**src/rtl/popcount.sv**
```systemverilog
// Combinational population count of a WIDTH-bit vector.
module popcount #(
    parameter int unsigned WIDTH = 32
) (
    input  logic [WIDTH-1:0]           vec_i,
    output logic [$clog2(WIDTH+1)-1:0] cnt_o
);

    localparam int unsigned OUT_W = $clog2(WIDTH + 1);

    always_comb begin
        cnt_o = '0;
        for (int unsigned i = 0; i < WIDTH; i++) begin
            cnt_o = cnt_o + OUT_W'(vec_i[i]);
        end
    end

endmodule

```
**config.mk**
```make
export PLATFORM = asap7
export DESIGN_NAME = popcount
export DESIGN_NICKNAME = d
export VERILOG_FILES = /design/src/rtl/popcount.sv
export SDC_FILE = /design/constraint.sdc
export NUM_CORES = 1
export LEC_CHECK = 0
export BUFFER_PORTS_ARGS = -buffer_cell BUFx4_ASAP7_75t_R
export CELL_PAD_IN_SITES_DETAIL_PLACEMENT = 0
export CELL_PAD_IN_SITES_GLOBAL_PLACEMENT = 1
export CORE_MARGIN = 3
export CORE_UTILIZATION = 39
export CORNER = BC
export DETAILED_ROUTE_END_ITERATION = 8
export PLACE_DENSITY = 0.88
export REMOVE_ABC_BUFFERS = 1
export SLEW_MARGIN = 20
export SYNTH_ARGS = -nofsm -noshare
export SYNTH_HDL_FRONTEND = slang
export SYNTH_SLANG_ARGS = --single-unit
```
**constraint.sdc**
```tcl
# times in ps, capacitances in fF
create_clock -name vclk -period 760
set_input_delay 0 -clock vclk [all_inputs]
set_output_delay 0 -clock vclk [all_outputs]
set_load 0.5 [all_outputs]
```
**asap7_excerpts/config.mk**
```make
# From asap7/config.mk (excerpt)
# A value set with ?= is a default, which the design's own settings replace.
export DONT_USE_CELLS          = *x1p*_ASAP7* *xp*_ASAP7*
export DONT_USE_CELLS          += SDF* ICG*
export IO_PLACER_H             ?= M4
export IO_PLACER_V             ?= M5
export MIN_ROUTING_LAYER       ?= M2
export MIN_CLK_ROUTING_LAYER   ?= M4
export MAX_ROUTING_LAYER       ?= M7
```
**asap7_excerpts/tech.lef**
```lef
# From asap7/lef/asap7_tech_1x_201209.lef (excerpt)
LAYER M2
  TYPE ROUTING ;
  DIRECTION HORIZONTAL ;
  WIDTH 0.018 ;
  PITCH 0.045 0.036 ;
END M2
LAYER M3
  TYPE ROUTING ;
  DIRECTION VERTICAL ;
  PITCH 0.036 ;
  WIDTH 0.018 ;
END M3
LAYER M4
  TYPE ROUTING ;
  DIRECTION HORIZONTAL ;
  PITCH 0.048 ;
  WIDTH 0.024 ;
END M4
LAYER M5
  TYPE ROUTING ;
  DIRECTION VERTICAL ;
  PITCH 0.048 ;
  WIDTH 0.024 ;
END M5
LAYER M6
  TYPE ROUTING ;
  DIRECTION HORIZONTAL ;
  PITCH 0.064 ;
  WIDTH 0.032 ;
END M6
LAYER M7
  TYPE ROUTING ;
  DIRECTION VERTICAL ;
  PITCH 0.064 ;
  WIDTH 0.032 ;
  TYPE ROUTING ;
  DIRECTION VERTICAL ;
END M7
# From asap7/lef/asap7sc7p5t_28_R_1x_220121a.lef (excerpt)
SITE asap7sc7p5t
  CLASS CORE ;
  SIZE 0.054 BY 0.270 ;
END asap7sc7p5t
```
**asap7_excerpts/setRC.tcl**
```tcl
# From asap7/setRC.tcl (excerpt)
# kohm/um and fF/um, for estimates until the routed wires are extracted.
set_layer_rc -layer M2 -resistance 4.62311E-02 -capacitance 1.84542E-01
set_layer_rc -layer M3 -resistance 3.63251E-02 -capacitance 1.53955E-01
set_layer_rc -layer M4 -resistance 2.03083E-02 -capacitance 1.89434E-01
set_layer_rc -layer M5 -resistance 1.93005E-02 -capacitance 1.71593E-01
set_layer_rc -layer M6 -resistance 1.18619E-02 -capacitance 1.76146E-01
set_layer_rc -layer M7 -resistance 1.25311E-02 -capacitance 1.47030E-01
set_wire_rc -signal -resistance 3.23151E-02 -capacitance 1.73323E-01
set_wire_rc -clock -resistance 5.13971E-02 -capacitance 1.44549E-01
```
**asap7_excerpts/cells.lib**
```liberty
/* Parts of the Liberty data used for synthesis and timing (excerpt, values as in the source). It
   holds, for a selection of cell families, the type with the most total area after synthesis of the
   first run. It also covers part of the worst setup path after layout of the first run. Some of
   that path's arcs have their delay table, in full. Where several tables fit an arc's edges, the
   slowest sets its delay; tables that set no delay on this path are left out. Units and nominal
   conditions, the same in each file, are given once. Everything else is left out. */
/* asap7/lib/NLDM/asap7sc7p5t_INVBUF_RVT_FF_nldm_220122.lib.gz */
library (asap7sc7p5t_INVBUF_RVT_FF_nldm_211120) {
  delay_model : table_lookup;
  capacitive_load_unit (1,ff);
  leakage_power_unit : "1pW";
  time_unit : "1ps";
  voltage_unit : "1V";
  nom_temperature : 0;
  nom_voltage : 0.77;
  operating_conditions (PVT_0P77V_0C) {
    process : 1;
    temperature : 0;
    voltage : 0.77;
  }
  cell (INVx1_ASAP7_75t_R) {
    area : 0.04374;
    leakage_power () {
      value : 32.6162;
    }
    pin (Y) {
      direction : output;
      function : "!A";
    }
    pin (A) {
      direction : input;
      capacitance : 0.683716;
    }
  }
}
/* asap7/lib/NLDM/asap7sc7p5t_SIMPLE_RVT_FF_nldm_211120.lib.gz */
library (asap7sc7p5t_SIMPLE_RVT_FF_nldm_250407) {
  lu_table_template (delay_template_7x7) {
    variable_1 : input_net_transition;
    variable_2 : total_output_net_capacitance;
  }
  cell (AND2x2_ASAP7_75t_R) {
    area : 0.08748;
    cell_leakage_power : 91.3895;
    leakage_power () {
      value : 91.3895;
    }
    pin (Y) {
      direction : output;
      function : "(A * B)";
    }
    pin (A) {
      direction : input;
      capacitance : 0.565527;
    }
    pin (B) {
      direction : input;
      capacitance : 0.577011;
    }
  }
  cell (FAx1_ASAP7_75t_R) {
    area : 0.20412;
    cell_leakage_power : 145.43;
    leakage_power () {
      value : 145.43;
    }
    pin (CON) {
      direction : output;
      function : "(!A * !B) + (!A * !CI) + (!B * !CI)";
      timing () {
        related_pin : "B";
        timing_sense : negative_unate;
        timing_type : combinational;
        when : "(A * !CI)";
        cell_fall (delay_template_7x7) {
          index_1 ("5, 10, 20, 40, 80, 160, 320");
          index_2 ("0.72, 1.44, 2.88, 5.76, 11.52, 23.04, 46.08");
          values ( \
            "12.1861, 15.2073, 21.0889, 32.6636, 55.6638, 101.554, 193.231", \
            "13.5649, 16.6264, 22.5406, 34.1489, 57.1813, 103.072, 194.743", \
            "16.4631, 19.5495, 25.5166, 37.1757, 60.2426, 106.16, 197.9", \
            "20.6092, 24.6017, 31.4497, 43.2832, 66.3856, 112.353, 204.113", \
            "25.8589, 31.0732, 40.0173, 54.7213, 78.7286, 124.796, 216.546", \
            "32.4544, 39.1303, 50.9079, 70.1177, 100.903, 149.663, 241.499", \
            "40.5591, 49.2932, 64.423, 89.4642, 129.897, 192.978, 291.575" \
          );
        }
      }
    }
    pin (SN) {
      direction : output;
      function : "(A * B * !CI) + (A * !B * CI) + (!A * B * CI) + (!A * !B * !CI)";
    }
    pin (A) {
      direction : input;
      capacitance : 2.04328;
    }
    pin (B) {
      direction : input;
      capacitance : 2.24198;
    }
    pin (CI) {
      direction : input;
      capacitance : 1.65129;
    }
  }
  cell (XNOR2x2_ASAP7_75t_R) {
    area : 0.16038;
    cell_leakage_power : 154.365;
    leakage_power () {
      value : 154.365;
    }
    pin (Y) {
      direction : output;
      function : "(A * B) + (!A * !B)";
      timing () {
        related_pin : "B";
        timing_sense : non_unate;
        timing_type : combinational;
        cell_rise (delay_template_7x7) {
          index_1 ("5, 10, 20, 40, 80, 160, 320");
          index_2 ("1.44, 2.88, 5.76, 11.52, 23.04, 46.08, 92.16");
          values ( \
            "20.2804, 22.5535, 26.6155, 34.3538, 49.5949, 79.9903, 140.713", \
            "21.748, 24.0141, 28.081, 35.8203, 51.0566, 81.4498, 142.173", \
            "24.3823, 26.647, 30.717, 38.4573, 53.7024, 84.1071, 144.818", \
            "27.984, 30.251, 34.3231, 42.0639, 57.2969, 87.6904, 148.423", \
            "33.1852, 35.4639, 39.5367, 47.2814, 62.5536, 92.9038, 153.617", \
            "40.6356, 42.9341, 47.0218, 54.7773, 70.0252, 100.459, 161.107", \
            "51.6216, 53.9281, 58.0407, 65.8239, 81.1063, 111.496, 172.279" \
          );
        }
      }
    }
    pin (A) {
      direction : input;
      capacitance : 1.08224;
    }
    pin (B) {
      direction : input;
      capacitance : 1.01434;
    }
  }
}
```
; ---- Word-level counts from Yosys, hierarchy flattened
; Cells that the tools add are included.
[totals]
output_inout_bits = 6
elab_cells = 31
register_bits = 0
[op_classes]
n_addsub = 31
[ops]
columns = operator, n
row1 = 6-bit by 1-bit adder with 6-bit output, 26
row2 = 5-bit by 1-bit adder with 6-bit output, 1
row3 = 4-bit by 1-bit adder with 5-bit output, 1
row4 = 3-bit by 1-bit adder with 4-bit output, 1
row5 = 2-bit by 1-bit adder with 3-bit output, 1
row6 = 1-bit by 1-bit adder with 2-bit output, 1

; ---- Longest topological paths before layout
; Gate-level depths: netlist of the first run.
[depth]
word_depth = 31
ltp_mapped = 18
mapped_depth_nobuf = 18

; ---- Worst setup path after synthesis of the first run
; No wires, ideal clock.
[synth_path]
path_kind = in2out
from = input port vec_i[1]
to = output port cnt_o[3]
path_slack_ps = 304.8
t_arrival_ps = 455.2
path_buffers = 0
path_stages = 16
cell_sequence = FAx1 FAx1 INVx1 FAx1 INVx1 FAx1 INVx1 FAx1 INVx1 FAx1 AND2x2 FAx1 FAx1 XNOR2x2 XNOR2x2 XNOR2x2
[synth_via]
elab_chain_cells = 31
[synth_lines]
columns = item, line
row1 = "start, declared", 5  ; input logic [WIDTH-1:0] vec_i,
row2 = 1-bit by 1-bit adder with 2-bit output, 14  ; cnt_o = cnt_o + OUT_W'(vec_i[i]);
row3 = 2-bit by 1-bit adder with 3-bit output, 14
row4 = 3-bit by 1-bit adder with 4-bit output, 14
row5 = 4-bit by 1-bit adder with 5-bit output, 14
row6 = 5-bit by 1-bit adder with 6-bit output, 14
row7 = 6-bit by 1-bit adder with 6-bit output (26 in series), 14
row8 = "end, declared", 6  ; output logic [$clog2(WIDTH+1)-1:0] cnt_o
; No other way between the ends.

; ---- Worst setup path after layout of the first run
; Same ends and word-level chain as after synthesis.

; ---- Cells and area after synthesis of the first run, for the excerpt's cell types
[synth_cells_by_type]
columns = cell_type, n, area_um2
row1 = FAx1, 25, 5.103
row2 = INVx1, 41, 1.793
row3 = XNOR2x2, 4, 0.642
row4 = AND2x2, 2, 0.175
row5 = other types (15), 17, 2.070
row6 = total, 89, 9.783

; ---- Cell delays on the worst setup path of the routed design of the first run
; Extracted parasitics: loads include the wires, and delays are computed at the effective capacitance, not at the whole load.
[layout_launch]
path_kind = in2out
port_arrival_ps = 0.0
[layout_path_arcs]
columns = cell_type, arc, edges, wire_delay_in_ps, input_transition_ps, load_fF, cell_delay_ps, t_out_ps
row1 = BUFx4, A -> Y, fall -> fall, 0.1, 0.2, 2.33, 17.0, 17.1
row2 = FAx1, B -> CON, fall -> rise, 0.2, 8.6, 3.76, 31.7, 48.9
row3 = FAx1, CON -> SN, rise -> fall, 0.0, 57.4, 2.43, 24.8, 73.8
row4 = FAx1, B -> CON, fall -> rise, 0.2, 51.6, 2.18, 35.9, 109.9
row5 = FAx1, CON -> SN, rise -> fall, 0.0, 46.4, 0.96, 15.8, 125.7
row6 = INVx1, A -> Y, fall -> rise, 0.1, 28.1, 2.31, 16.1, 141.9
row7 = FAx1, B -> CON, rise -> fall, 0.1, 20.7, 2.33, 23.4, 165.4
row8 = FAx1, CON -> SN, fall -> rise, 0.0, 38.3, 0.76, 16.5, 182.0
row9 = INVx1, A -> Y, rise -> fall, 0.1, 31.1, 2.30, 14.7, 196.7
row10 = FAx1, B -> CON, fall -> rise, 0.1, 18.9, 2.35, 27.6, 224.4
row11 = FAx1, CON -> SN, rise -> fall, 0.0, 41.6, 0.74, 14.1, 238.5
row12 = INVx1, A -> Y, fall -> rise, 0.0, 20.2, 2.32, 14.3, 252.8
row13 = FAx1, B -> CON, rise -> fall, 0.1, 18.7, 2.14, 22.0, 274.9
row14 = FAx1, CON -> SN, fall -> rise, 0.0, 30.1, 0.74, 14.9, 289.8
row15 = INVx1, A -> Y, rise -> fall, 0.1, 25.3, 1.73, 11.8, 301.6
row16 = FAx1, CI -> CON, fall -> rise, 0.2, 14.9, 2.29, 24.8, 326.5
row17 = FAx1, CON -> SN, rise -> fall, 0.0, 40.9, 1.76, 19.3, 345.8
row18 = AND2x2, B -> Y, fall -> fall, 0.1, 38.8, 2.08, 24.3, 370.3
row19 = FAx1, A -> CON, fall -> rise, 0.1, 9.8, 3.06, 27.5, 397.9
row20 = FAx1, CI -> CON, rise -> fall, 0.1, 51.3, 1.84, 27.3, 425.3
row21 = XNOR2x2, B -> Y, fall -> rise, 0.1, 38.0, 1.08, 27.0, 452.5
row22 = XNOR2x2, B -> Y, rise -> rise, 0.1, 8.8, 1.05, 20.8, 473.3
row23 = XNOR2x2, B -> Y, rise -> fall, 0.1, 7.9, 0.62, 23.8, 497.2
row24 = BUFx4, A -> Y, fall -> fall, 0.0, 6.6, 0.80, 17.5, 514.8
[layout_capture]
t_arrival_ps = 514.9
required_ps = 760.0
path_slack_ps = 245.1

==> run_summary.xml, run 1 <==
<?xml version="1.0" encoding="UTF-8"?>
<metrics>
  <group name="worst_setup_path">
    <metric name="worstPathRequired" unit="ps">760</metric>
    <metric name="setup.worst_path.start_class" unit="">input port</metric>
    <metric name="critical_path_fanouts_max" unit="">3</metric>
    <metric name="worst_setup_path_end_kind" unit="">output pin</metric>
    <metric name="timing.critical_path.mode_cell" unit="">FAx1</metric>
    <metric name="critical_path.max_stage_delay" unit="ps">57</metric>
    <metric name="critPathArrivalTime" unit="ps">515</metric>
    <metric name="cp_cell_sequence" unit="">BUFx4, FAx1, FAx1, INVx1, FAx1, INVx1, FAx1, INVx1, FAx1, INVx1, FAx1, AND2x2, FAx1, FAx1, XNOR2x2, XNOR2x2, XNOR2x2, BUFx4</metric>
    <metric name="timing.critical_path.slowest_stage_cell" unit="">FAx1</metric>
    <metric name="crit_type" unit="">in -&gt; out</metric>
  </group>
  <group name="logic_synthesis">
    <metric name="synth_area_leaders" unit="">FAx1 (52%), INVx1 (18%), XNOR2x2 (6.6%), XOR2x2 (3.3%), AND2x2 (1.8%)</metric>
    <metric name="netlist_area" unit="um2">9.783</metric>
    <metric name="synth_most_common_cell" unit="">INVx1</metric>
    <metric name="synth_top_area_frac" unit="">0.5216</metric>
    <metric name="synth_area_leader_cell" unit="">FAx1</metric>
    <metric name="yosys.cell_types.count" unit="">19</metric>
    <metric name="netlist_instances" unit="">89</metric>
    <metric name="synth-seq-area-share" unit="">0</metric>
    <metric name="synthTopCellsByCount" unit="">INVx1 (41), FAx1 (25), XNOR2x2 (4)</metric>
    <metric name="syn_avg_cell_area" unit="um2">0.1099</metric>
    <metric name="ys.warnings.count" unit="">1</metric>
  </group>
  <group name="place">
    <metric name="place.port_buffers" unit="">38</metric>
    <metric name="gp_congestion" unit="">0.4784</metric>
    <metric name="detailed_place_hpwl" unit="um">262.9</metric>
  </group>
  <group name="die">
    <metric name="die_area" unit="um2">121.2</metric>
    <metric name="ios" unit="">38</metric>
    <metric name="fp.coreArea" unit="um2">22.80</metric>
    <metric name="die_w" unit="um">11.01</metric>
    <metric name="placementRows" unit="">17</metric>
    <metric name="die_y" unit="um">11.01</metric>
    <metric name="floorplan.initialDensity" unit="">0.4290</metric>
  </group>
  <group name="detailed_routing">
    <metric name="vias" unit="">737</metric>
    <metric name="ant_nets" unit="">0</metric>
    <metric name="detail_route.first_pass.iterations" unit="">2</metric>
    <metric name="post_drt_wl_per_cell" unit="um">1.565</metric>
    <metric name="routed_via_density" unit="">4.578</metric>
    <metric name="number_of_design_rule_violations_left_by_the_first_detailed_router_iteration" unit="">14</metric>
    <metric name="remaining_drc_errors" unit="">0</metric>
    <metric name="postRouteWirelength" unit="um">252</metric>
  </group>
  <group name="finish">
    <metric name="n_antenna_cell" unit="">0</metric>
    <metric name="final_layout_size_suffix_gt1_frac" unit="">0.4173</metric>
    <metric name="area_growth" unit="%">49.78</metric>
    <metric name="n_sequential_cell" unit="">0</metric>
    <metric name="register_area" unit="um2">0</metric>
    <metric name="final_nets" unit="">186</metric>
    <metric name="final.clkbuf_count" unit="">0</metric>
  </group>
  <group name="sta">
    <metric name="final_sum_of_negative_setup_slack" unit="ps">0</metric>
    <metric name="setup_violations" unit="">0</metric>
    <metric name="finalCriticalPeriod" unit="ps">514.9</metric>
    <metric name="max_clock_freq" unit="GHz">1.942</metric>
    <metric name="rsz0062_at_grt" unit="">false</metric>
    <metric name="worstMarginPinSlew" unit="ps">72.27</metric>
    <metric name="timing.final.max_slew_violations" unit="">0</metric>
    <metric name="post-route-period-util" unit="">0.6774</metric>
    <metric name="finalHoldViolations" unit="">0</metric>
    <metric name="timing.max_slew.rel_slack" unit="">0.7741</metric>
  </group>
  <group name="global_route">
    <metric name="overflow" unit="">0</metric>
    <metric name="gr-usage-all-layers" unit="">0.02697</metric>
    <metric name="grt_start_max_net_pins" unit="">6</metric>
    <metric name="vias_in_the_first_global_route" unit="">856</metric>
    <metric name="grt_first_pass_wirelength" unit="um">430</metric>
  </group>
  <group name="min_path">
    <metric name="holdPathStages" unit="">3</metric>
    <metric name="timing.hold.worst.class" unit="">in -&gt; out</metric>
  </group>
  <group name="cts">
    <metric name="post_cts.repair.setup_buffers" unit="">0</metric>
    <metric name="cts_resized" unit="">0</metric>
    <metric name="holdBufCountCts" unit="">0</metric>
  </group>
  <group name="job">
    <metric name="drv.max_cap_violation_count" unit="">0</metric>
  </group>
  <group name="run_status">
    <metric name="status" unit="">complete, no violations</metric>
  </group>
</metrics>
==> cell families (layout without fill, tap and decap cells) <==
group | count (synthesis) | in the layout | synth area share
simple gates | 8 | 8 | 0.08346
fa+ha+maj | 26 | 26 | 0.5350
xor+xnor | 7 | 7 | 0.1162
compound gates | 6 | 6 | 0.07601
buf+inv | 42 | 80 | 0.1893
==> final cells by class <==
type                            count  area (um2)
Fill cell                         139       8.150
Inverter                           42       1.852
Multi-Input combinational cell     47       7.932
Tap cell                           34      0.9914
Timing Repair Buffer               38       3.878
==> stage by stage <==
stage	hold WS, ps	utilization	cells	cell area [um2]	setup slack (ps)
final	47.04	0.6426	161	14.65	245.1
after global routing	48.61	0.6426	161	14.65	212.8
after CTS	47.50	0.6426	161	14.65	240.7
after detailed placement	47.44	0.6426	161	14.65	241.2
after global placement	47.06	0.6426	161	14.65	251.0
after floorplan	13.93	-	89	9.783	304.8
==> per-layer routing <==
layer,vias up,routed length (um),GRT usage,share of wire
M7,-,0,0,0
M5,0,30,0.01548,0.12
M6,0,0,0,0
M4,16,49,0.02450,0.19
M3,49,101,0.04639,0.40
M2,405,70,0.04785,0.28
M1,267,-,-,-
==> path summary, 6_finish.rpt <==
path	slack (ps)	end	start
setup / recovery	245	cnt_o[3]	vec_i[1]
hold / removal	47	cnt_o[0]	vec_i[2]
==> critical path, delay by kind of cell <==
kind                     cells  cell delay (ps)
XOR/XNOR                     3               72
adder cells (fa/ha/maj)      8              326
buffers and inverters        6               91
AND/OR/NAND/NOR              1               24
==> placed cells by master, fill, tap and decap left out, types with 2 or more instances in the layout <==
cell     netlist  final
INVx1         41     41
BUFx4          0     38
FAx1          25     25
XNOR2x2        4      4
AND2x2         2      2
XOR2x2         2      2
AO21x1         2      2
Power of run 1 is not shown: default switching activity piles up to over one toggle a cycle in this logic, so the estimate is an artifact.
==> run 2: changes to the inputs <==
--- a/config.mk
+++ b/config.mk
@@ -9,10 +9,10 @@
 export CELL_PAD_IN_SITES_DETAIL_PLACEMENT = 0
 export CELL_PAD_IN_SITES_GLOBAL_PLACEMENT = 1
 export CORE_MARGIN = 3
-export CORE_UTILIZATION = 39
+export CORE_UTILIZATION = 36
 export CORNER = BC
 export DETAILED_ROUTE_END_ITERATION = 8
-export PLACE_DENSITY = 0.88
+export PLACE_DENSITY = 0.82
 export REMOVE_ABC_BUFFERS = 1
 export SLEW_MARGIN = 20
 export SYNTH_ARGS = -nofsm -noshare
==> constraint.sdc (replaced) <==
# times in ps, capacitances in fF
create_clock -name vclk -period 510
set_input_delay 0 -clock vclk [all_inputs]
set_output_delay 0 -clock vclk [all_outputs]
set_load 0.5 [all_outputs]
==> run_summary.xml, run 2 (same netlist as run 1, synthesis figures left out) <==
<?xml version="1.0" encoding="UTF-8"?>
<metrics>
  <group name="sta">
    <metric name="layout_setup_ws" unit="ps">20.34</metric>
    <metric name="post-route-period-util" unit="">0.9601</metric>
    <metric name="final_sum_of_negative_setup_slack" unit="ps">0</metric>
    <metric name="timing.final.max_slew_violations" unit="">0</metric>
    <metric name="rsz0062_at_grt" unit="">true</metric>
    <metric name="timing.max_slew.rel_slack" unit="">0.7777</metric>
    <metric name="max_clock_freq" unit="GHz">2.042</metric>
    <metric name="setup_violations" unit="">0</metric>
    <metric name="worstMarginPinSlew" unit="ps">71.15</metric>
    <metric name="finalHoldViolations" unit="">0</metric>
    <metric name="finalCriticalPeriod" unit="ps">489.7</metric>
  </group>
  <group name="die">
    <metric name="die_area" unit="um2">125.7</metric>
    <metric name="die_y" unit="um">11.21</metric>
    <metric name="ios" unit="">38</metric>
    <metric name="fp.coreArea" unit="um2">25.19</metric>
    <metric name="die_w" unit="um">11.21</metric>
    <metric name="placementRows" unit="">18</metric>
    <metric name="floorplan.initialDensity" unit="">0.3883</metric>
  </group>
  <group name="min_path">
    <metric name="holdPathStages" unit="">3</metric>
    <metric name="worst_hold_endpoint" unit="">cnt_o[0]</metric>
    <metric name="hp-start" unit="">vec_i[2]</metric>
    <metric name="timing.hold.worst.class" unit="">in -&gt; out</metric>
  </group>
  <group name="place">
    <metric name="place_ws" unit="ps">-3.461</metric>
    <metric name="detailed_place_hpwl" unit="um">256.5</metric>
    <metric name="placedCellCount" unit="">164</metric>
    <metric name="gp_congestion" unit="">0.4597</metric>
    <metric name="place.port_buffers" unit="">38</metric>
  </group>
  <group name="detailed_routing">
    <metric name="number_of_design_rule_violations_left_by_the_first_detailed_router_iteration" unit="">17</metric>
    <metric name="wirelength_m2" unit="um">59</metric>
    <metric name="dr_wl_m3" unit="um">96</metric>
    <metric name="remaining_drc_errors" unit="">0</metric>
    <metric name="vias" unit="">716</metric>
    <metric name="post_drt_wl_per_cell" unit="um">1.494</metric>
    <metric name="postRouteWirelength" unit="um">248</metric>
    <metric name="ant_nets" unit="">0</metric>
    <metric name="m4_layer_wire_length_in_the_routed_design" unit="um">62</metric>
    <metric name="detail_route.first_pass.iterations" unit="">2</metric>
    <metric name="routed_via_density" unit="">4.313</metric>
  </group>
  <group name="cts">
    <metric name="holdBufCountCts" unit="">0</metric>
  </group>
  <group name="finish">
    <metric name="register_area" unit="um2">0</metric>
    <metric name="layout.core_utilization" unit="">0.6013</metric>
    <metric name="final_layout_size_suffix_gt1_frac" unit="">0.4462</metric>
    <metric name="fillers" unit="">145</metric>
    <metric name="n_sequential_cell" unit="">0</metric>
    <metric name="final_cell_mix" unit="">INVx1 (39), BUFx4 (34), FAx1 (25)</metric>
    <metric name="finalNonFillerCells" unit="">166</metric>
    <metric name="final.clkbuf_count" unit="">0</metric>
    <metric name="final_nets" unit="">189</metric>
    <metric name="n_antenna_cell" unit="">0</metric>
    <metric name="area_growth" unit="%">54.85</metric>
    <metric name="layout.cells.most_common" unit="">INVx1</metric>
  </group>
  <group name="worst_setup_path">
    <metric name="critical_path_fanouts_max" unit="">2</metric>
    <metric name="crit_type" unit="">in -&gt; out</metric>
    <metric name="worstPathRequired" unit="ps">510</metric>
    <metric name="critPathArrivalTime" unit="ps">490</metric>
    <metric name="setup.worst_path.start_class" unit="">input port</metric>
    <metric name="critical_path.startpoint" unit="">vec_i[15]</metric>
    <metric name="worst_setup_path_end_kind" unit="">output pin</metric>
  </group>
  <group name="run_status">
    <metric name="status" unit="">complete, no violations</metric>
  </group>
  <group name="global_route">
    <metric name="grt_start_max_net_pins" unit="">6</metric>
    <metric name="grt_first_pass_wirelength" unit="um">412</metric>
    <metric name="gr-usage-all-layers" unit="">0.02533</metric>
    <metric name="vias_in_the_first_global_route" unit="">840</metric>
    <metric name="overflow" unit="">0</metric>
  </group>
  <group name="job">
    <metric name="drv.max_cap_violation_count" unit="">0</metric>
  </group>
</metrics>
## run 2: cell count changes in the layout (fill, tap and decap cells not counted), sizes merged
cell	previous run	this run
BUF	38	41
## run 2: how the worst max path moves through the flow
stage | cells after the start | to | slack, ps
2_1_floorplan | 16 | cnt_o[3] | 55
3_3_place_gp | 18 | cnt_o[3] | 2
3_5_place_dp | 18 | cnt_o[3] | -3
4_1_cts | 18 | cnt_o[3] | 0.8
5_1_grt | 18 | cnt_o[3] | -3
6_report | 18 | cnt_o[3] | 20
## run 2: final cells by class
class | count | area, um2 | share of cell area
tap | 36 | 1.050 | 0.06930
inverter | 42 | 1.881 | 0.1242
timing repair buffer | 41 | 4.287 | 0.2830
multi-input combinational | 47 | 7.932 | 0.5236
## run 2: repair_timing
action	CTS	global route
pin swaps	1	15
setup endpoints to repair	1	2
setup buffers	0	2
endpoints found under the hold margin	0	0
resized for setup	0	9
## run 2: critical path, stage by stage
cell and delay [ps]:
BUFx4 16, INVx1 8, FAx1 47, FAx1 50, FAx1 47, INVx1 15
FAx1 36, INVx1 13, FAx1 38, INVx1 14, FAx1 39, AND2x2 20
FAx1 24, FAx1 30, XNOR2x2 32, XNOR2x2 21, XNOR2x2 26, BUFx6f 12
## run 2: per-layer routing
layer  share of wire  GRT usage
M2              0.24    0.03986
M3              0.39    0.04270
M4              0.25    0.03033
M5              0.12    0.01449
M6                 0          0
M7                 0          0
## run 2: per-stage QoR
step,hold WS [ps],cell area (um2)
global placement,47.14,14.80
global route,47.65,15.15
floorplan,13.93,9.783
CTS,47.48,14.80
finish,46.89,15.15
detailed placement,47.42,14.80
Power of run 2 is left out for the same reason.
==> run 3: changes to the inputs <==
--- a/config.mk
+++ b/config.mk
@@ -12,7 +12,7 @@
 export CORE_UTILIZATION = 36
 export CORNER = BC
 export DETAILED_ROUTE_END_ITERATION = 8
-export PLACE_DENSITY = 0.82
+export PLACE_DENSITY_LB_ADDON = 0.05
 export REMOVE_ABC_BUFFERS = 1
 export SLEW_MARGIN = 20
 export SYNTH_ARGS = -nofsm -noshare
==> run_summary.xml, run 3 (same netlist as run 1, synthesis figures left out) <==
<?xml version="1.0" encoding="UTF-8"?>
<metrics>
  <group name="run_status">
    <metric name="status" unit="">complete, no violations</metric>
  </group>
  <group name="detailed_routing">
    <metric name="remaining_drc_errors" unit="">0</metric>
    <metric name="ant_nets" unit="">0</metric>
    <metric name="post_drt_wl_per_cell" unit="um">1.413</metric>
    <metric name="vias" unit="">729</metric>
    <metric name="postRouteWirelength" unit="um">236</metric>
    <metric name="number_of_design_rule_violations_left_by_the_first_detailed_router_iteration" unit="">26</metric>
    <metric name="routed_via_density" unit="">4.365</metric>
    <metric name="detail_route.first_pass.iterations" unit="">4</metric>
  </group>
  <group name="worst_setup_path">
    <metric name="timing.critical_path.mode_cell" unit="">FAx1</metric>
    <metric name="worstSetupEndpoint" unit="">cnt_o[3]</metric>
    <metric name="critical_path.startpoint" unit="">vec_i[1]</metric>
    <metric name="critPathArrivalTime" unit="ps">489</metric>
    <metric name="critical_path.max_stage_delay" unit="ps">52</metric>
    <metric name="worst_setup_path_end_kind" unit="">output pin</metric>
    <metric name="timing.critical_path.slowest_stage_cell" unit="">FAx1</metric>
    <metric name="crit_type" unit="">in -&gt; out</metric>
    <metric name="setup.worst_path.start_class" unit="">input port</metric>
    <metric name="worstPathRequired" unit="ps">510</metric>
    <metric name="cp_cell_sequence" unit="">BUFx6f, FAx1, FAx1, INVx1, FAx1, INVx1, FAx1, INVx1, FAx1, INVx1, FAx1, AND2x2, FAx1, FAx1, XNOR2x2, XNOR2x2, XNOR2x2, BUFx6f</metric>
    <metric name="critical_path_fanouts_max" unit="">2</metric>
  </group>
  <group name="finish">
    <metric name="final_nets" unit="">190</metric>
    <metric name="final_cell_mix" unit="">INVx1 (38), BUFx4 (31), FAx1 (25)</metric>
    <metric name="n_antenna_cell" unit="">0</metric>
    <metric name="layout.cells.most_common" unit="">INVx1</metric>
    <metric name="area_growth" unit="%">56.49</metric>
    <metric name="n_sequential_cell" unit="">0</metric>
    <metric name="final_layout_size_suffix_gt1_frac" unit="">0.4580</metric>
    <metric name="final.clkbuf_count" unit="">0</metric>
    <metric name="register_area" unit="um2">0</metric>
  </group>
  <group name="die">
    <metric name="die_y" unit="um">11.21</metric>
    <metric name="fp.coreArea" unit="um2">25.19</metric>
    <metric name="die_w" unit="um">11.21</metric>
    <metric name="floorplan.initialDensity" unit="">0.3883</metric>
    <metric name="placementRows" unit="">18</metric>
    <metric name="die_area" unit="um2">125.7</metric>
    <metric name="ios" unit="">38</metric>
  </group>
  <group name="sta">
    <metric name="post-route-period-util" unit="">0.9594</metric>
    <metric name="rsz0062_at_grt" unit="">true</metric>
    <metric name="timing.max_slew.rel_slack" unit="">0.7767</metric>
    <metric name="max_clock_freq" unit="GHz">2.044</metric>
    <metric name="finalCriticalPeriod" unit="ps">489.3</metric>
    <metric name="layout_setup_ws" unit="ps">20.70</metric>
    <metric name="timing.final.max_slew_violations" unit="">0</metric>
    <metric name="setup_violations" unit="">0</metric>
    <metric name="worstMarginPinSlew" unit="ps">71.45</metric>
    <metric name="finalHoldViolations" unit="">0</metric>
  </group>
  <group name="place">
    <metric name="gp_congestion" unit="">0.4474</metric>
    <metric name="place_ws" unit="ps">-6.992</metric>
    <metric name="place.port_buffers" unit="">38</metric>
    <metric name="detailed_place_hpwl" unit="um">247.1</metric>
  </group>
  <group name="global_route">
    <metric name="grt_first_pass_wirelength" unit="um">391</metric>
    <metric name="overflow" unit="">0</metric>
    <metric name="grt_start_max_net_pins" unit="">6</metric>
    <metric name="gr-usage-all-layers" unit="">0.02423</metric>
    <metric name="vias_in_the_first_global_route" unit="">835</metric>
  </group>
  <group name="min_path">
    <metric name="timing.hold.worst.class" unit="">in -&gt; out</metric>
  </group>
  <group name="job">
    <metric name="drv.max_cap_violation_count" unit="">0</metric>
  </group>
  <group name="cts">
    <metric name="holdBufCountCts" unit="">0</metric>
  </group>
</metrics>
## run 3: cell count changes in the layout (fill, tap and decap cells not counted)
| cell | previous run | this run |
|---|---|---|
| BUFx6f | 3 | 2 |
| INVx2 | 3 | 1 |
| INVx1 | 39 | 38 |
| BUFx3 | 3 | 4 |
| BUFx4f | 1 | 5 |
| INVx3 | 0 | 3 |
| BUFx4 | 34 | 31 |
## run 3: worst min-delay path by stage
stage | start | slack (ps) | to | cells after the start
detailed placement | vec_i[2] | 47 | cnt_o[0] | 3
global route | vec_i[2] | 48 | cnt_o[0] | 3
finish | vec_i[2] | 47 | cnt_o[0] | 3
global placement | vec_i[2] | 47 | cnt_o[0] | 3
CTS | vec_i[2] | 47 | cnt_o[0] | 3
floorplan | vec_i[2] | 14 | cnt_o[0] | 1
## run 3: cell type report
type                            instances  area [um2]
Multi-Input combinational cell         47       7.932
Inverter                               42       1.939
Tap cell                               36       1.050
Fill cell                             171       9.885
Timing Repair Buffer                   42       4.389
## run 3: timing repair
action	CTS	global route
resized for setup	0	15
endpoints found under the setup margin	1	2
setup buffers	2	1
hold endpoints to repair	0	0
pin swaps	9	15
## run 3: worst max-delay path: cells and delay by family
kind          cells  cell delay (ps)
buf+inv           6               76
xor+xnor          3               73
fa+ha+maj         8              315
simple gates      1               24
## run 3: per-stage QoR
stage	util	TNS (ps)	cell area, um2	hold slack (ps)	instances
5_1_grt	0.6076	-8.942	15.31	47.73	167
6_report	0.6076	0	15.31	46.81	167
2_1_floorplan	-	0	9.783	13.93	89
4_1_cts	0.5943	0	14.97	47.30	166
3_5_place_dp	0.5874	-6.992	14.80	47.23	164
3_3_place_gp	0.5874	-4.267	14.80	47.05	164
## run 3: layer usage
layer	wire, um	GRT usage	up-vias
M7	0	0	-
M6	0	0	0
M5	42	0.01996	0
M4	42	0.01980	21
M3	98	0.04343	44
M2	53	0.03794	389
M1	-	-	275
Power of run 3 is left out for the same reason.
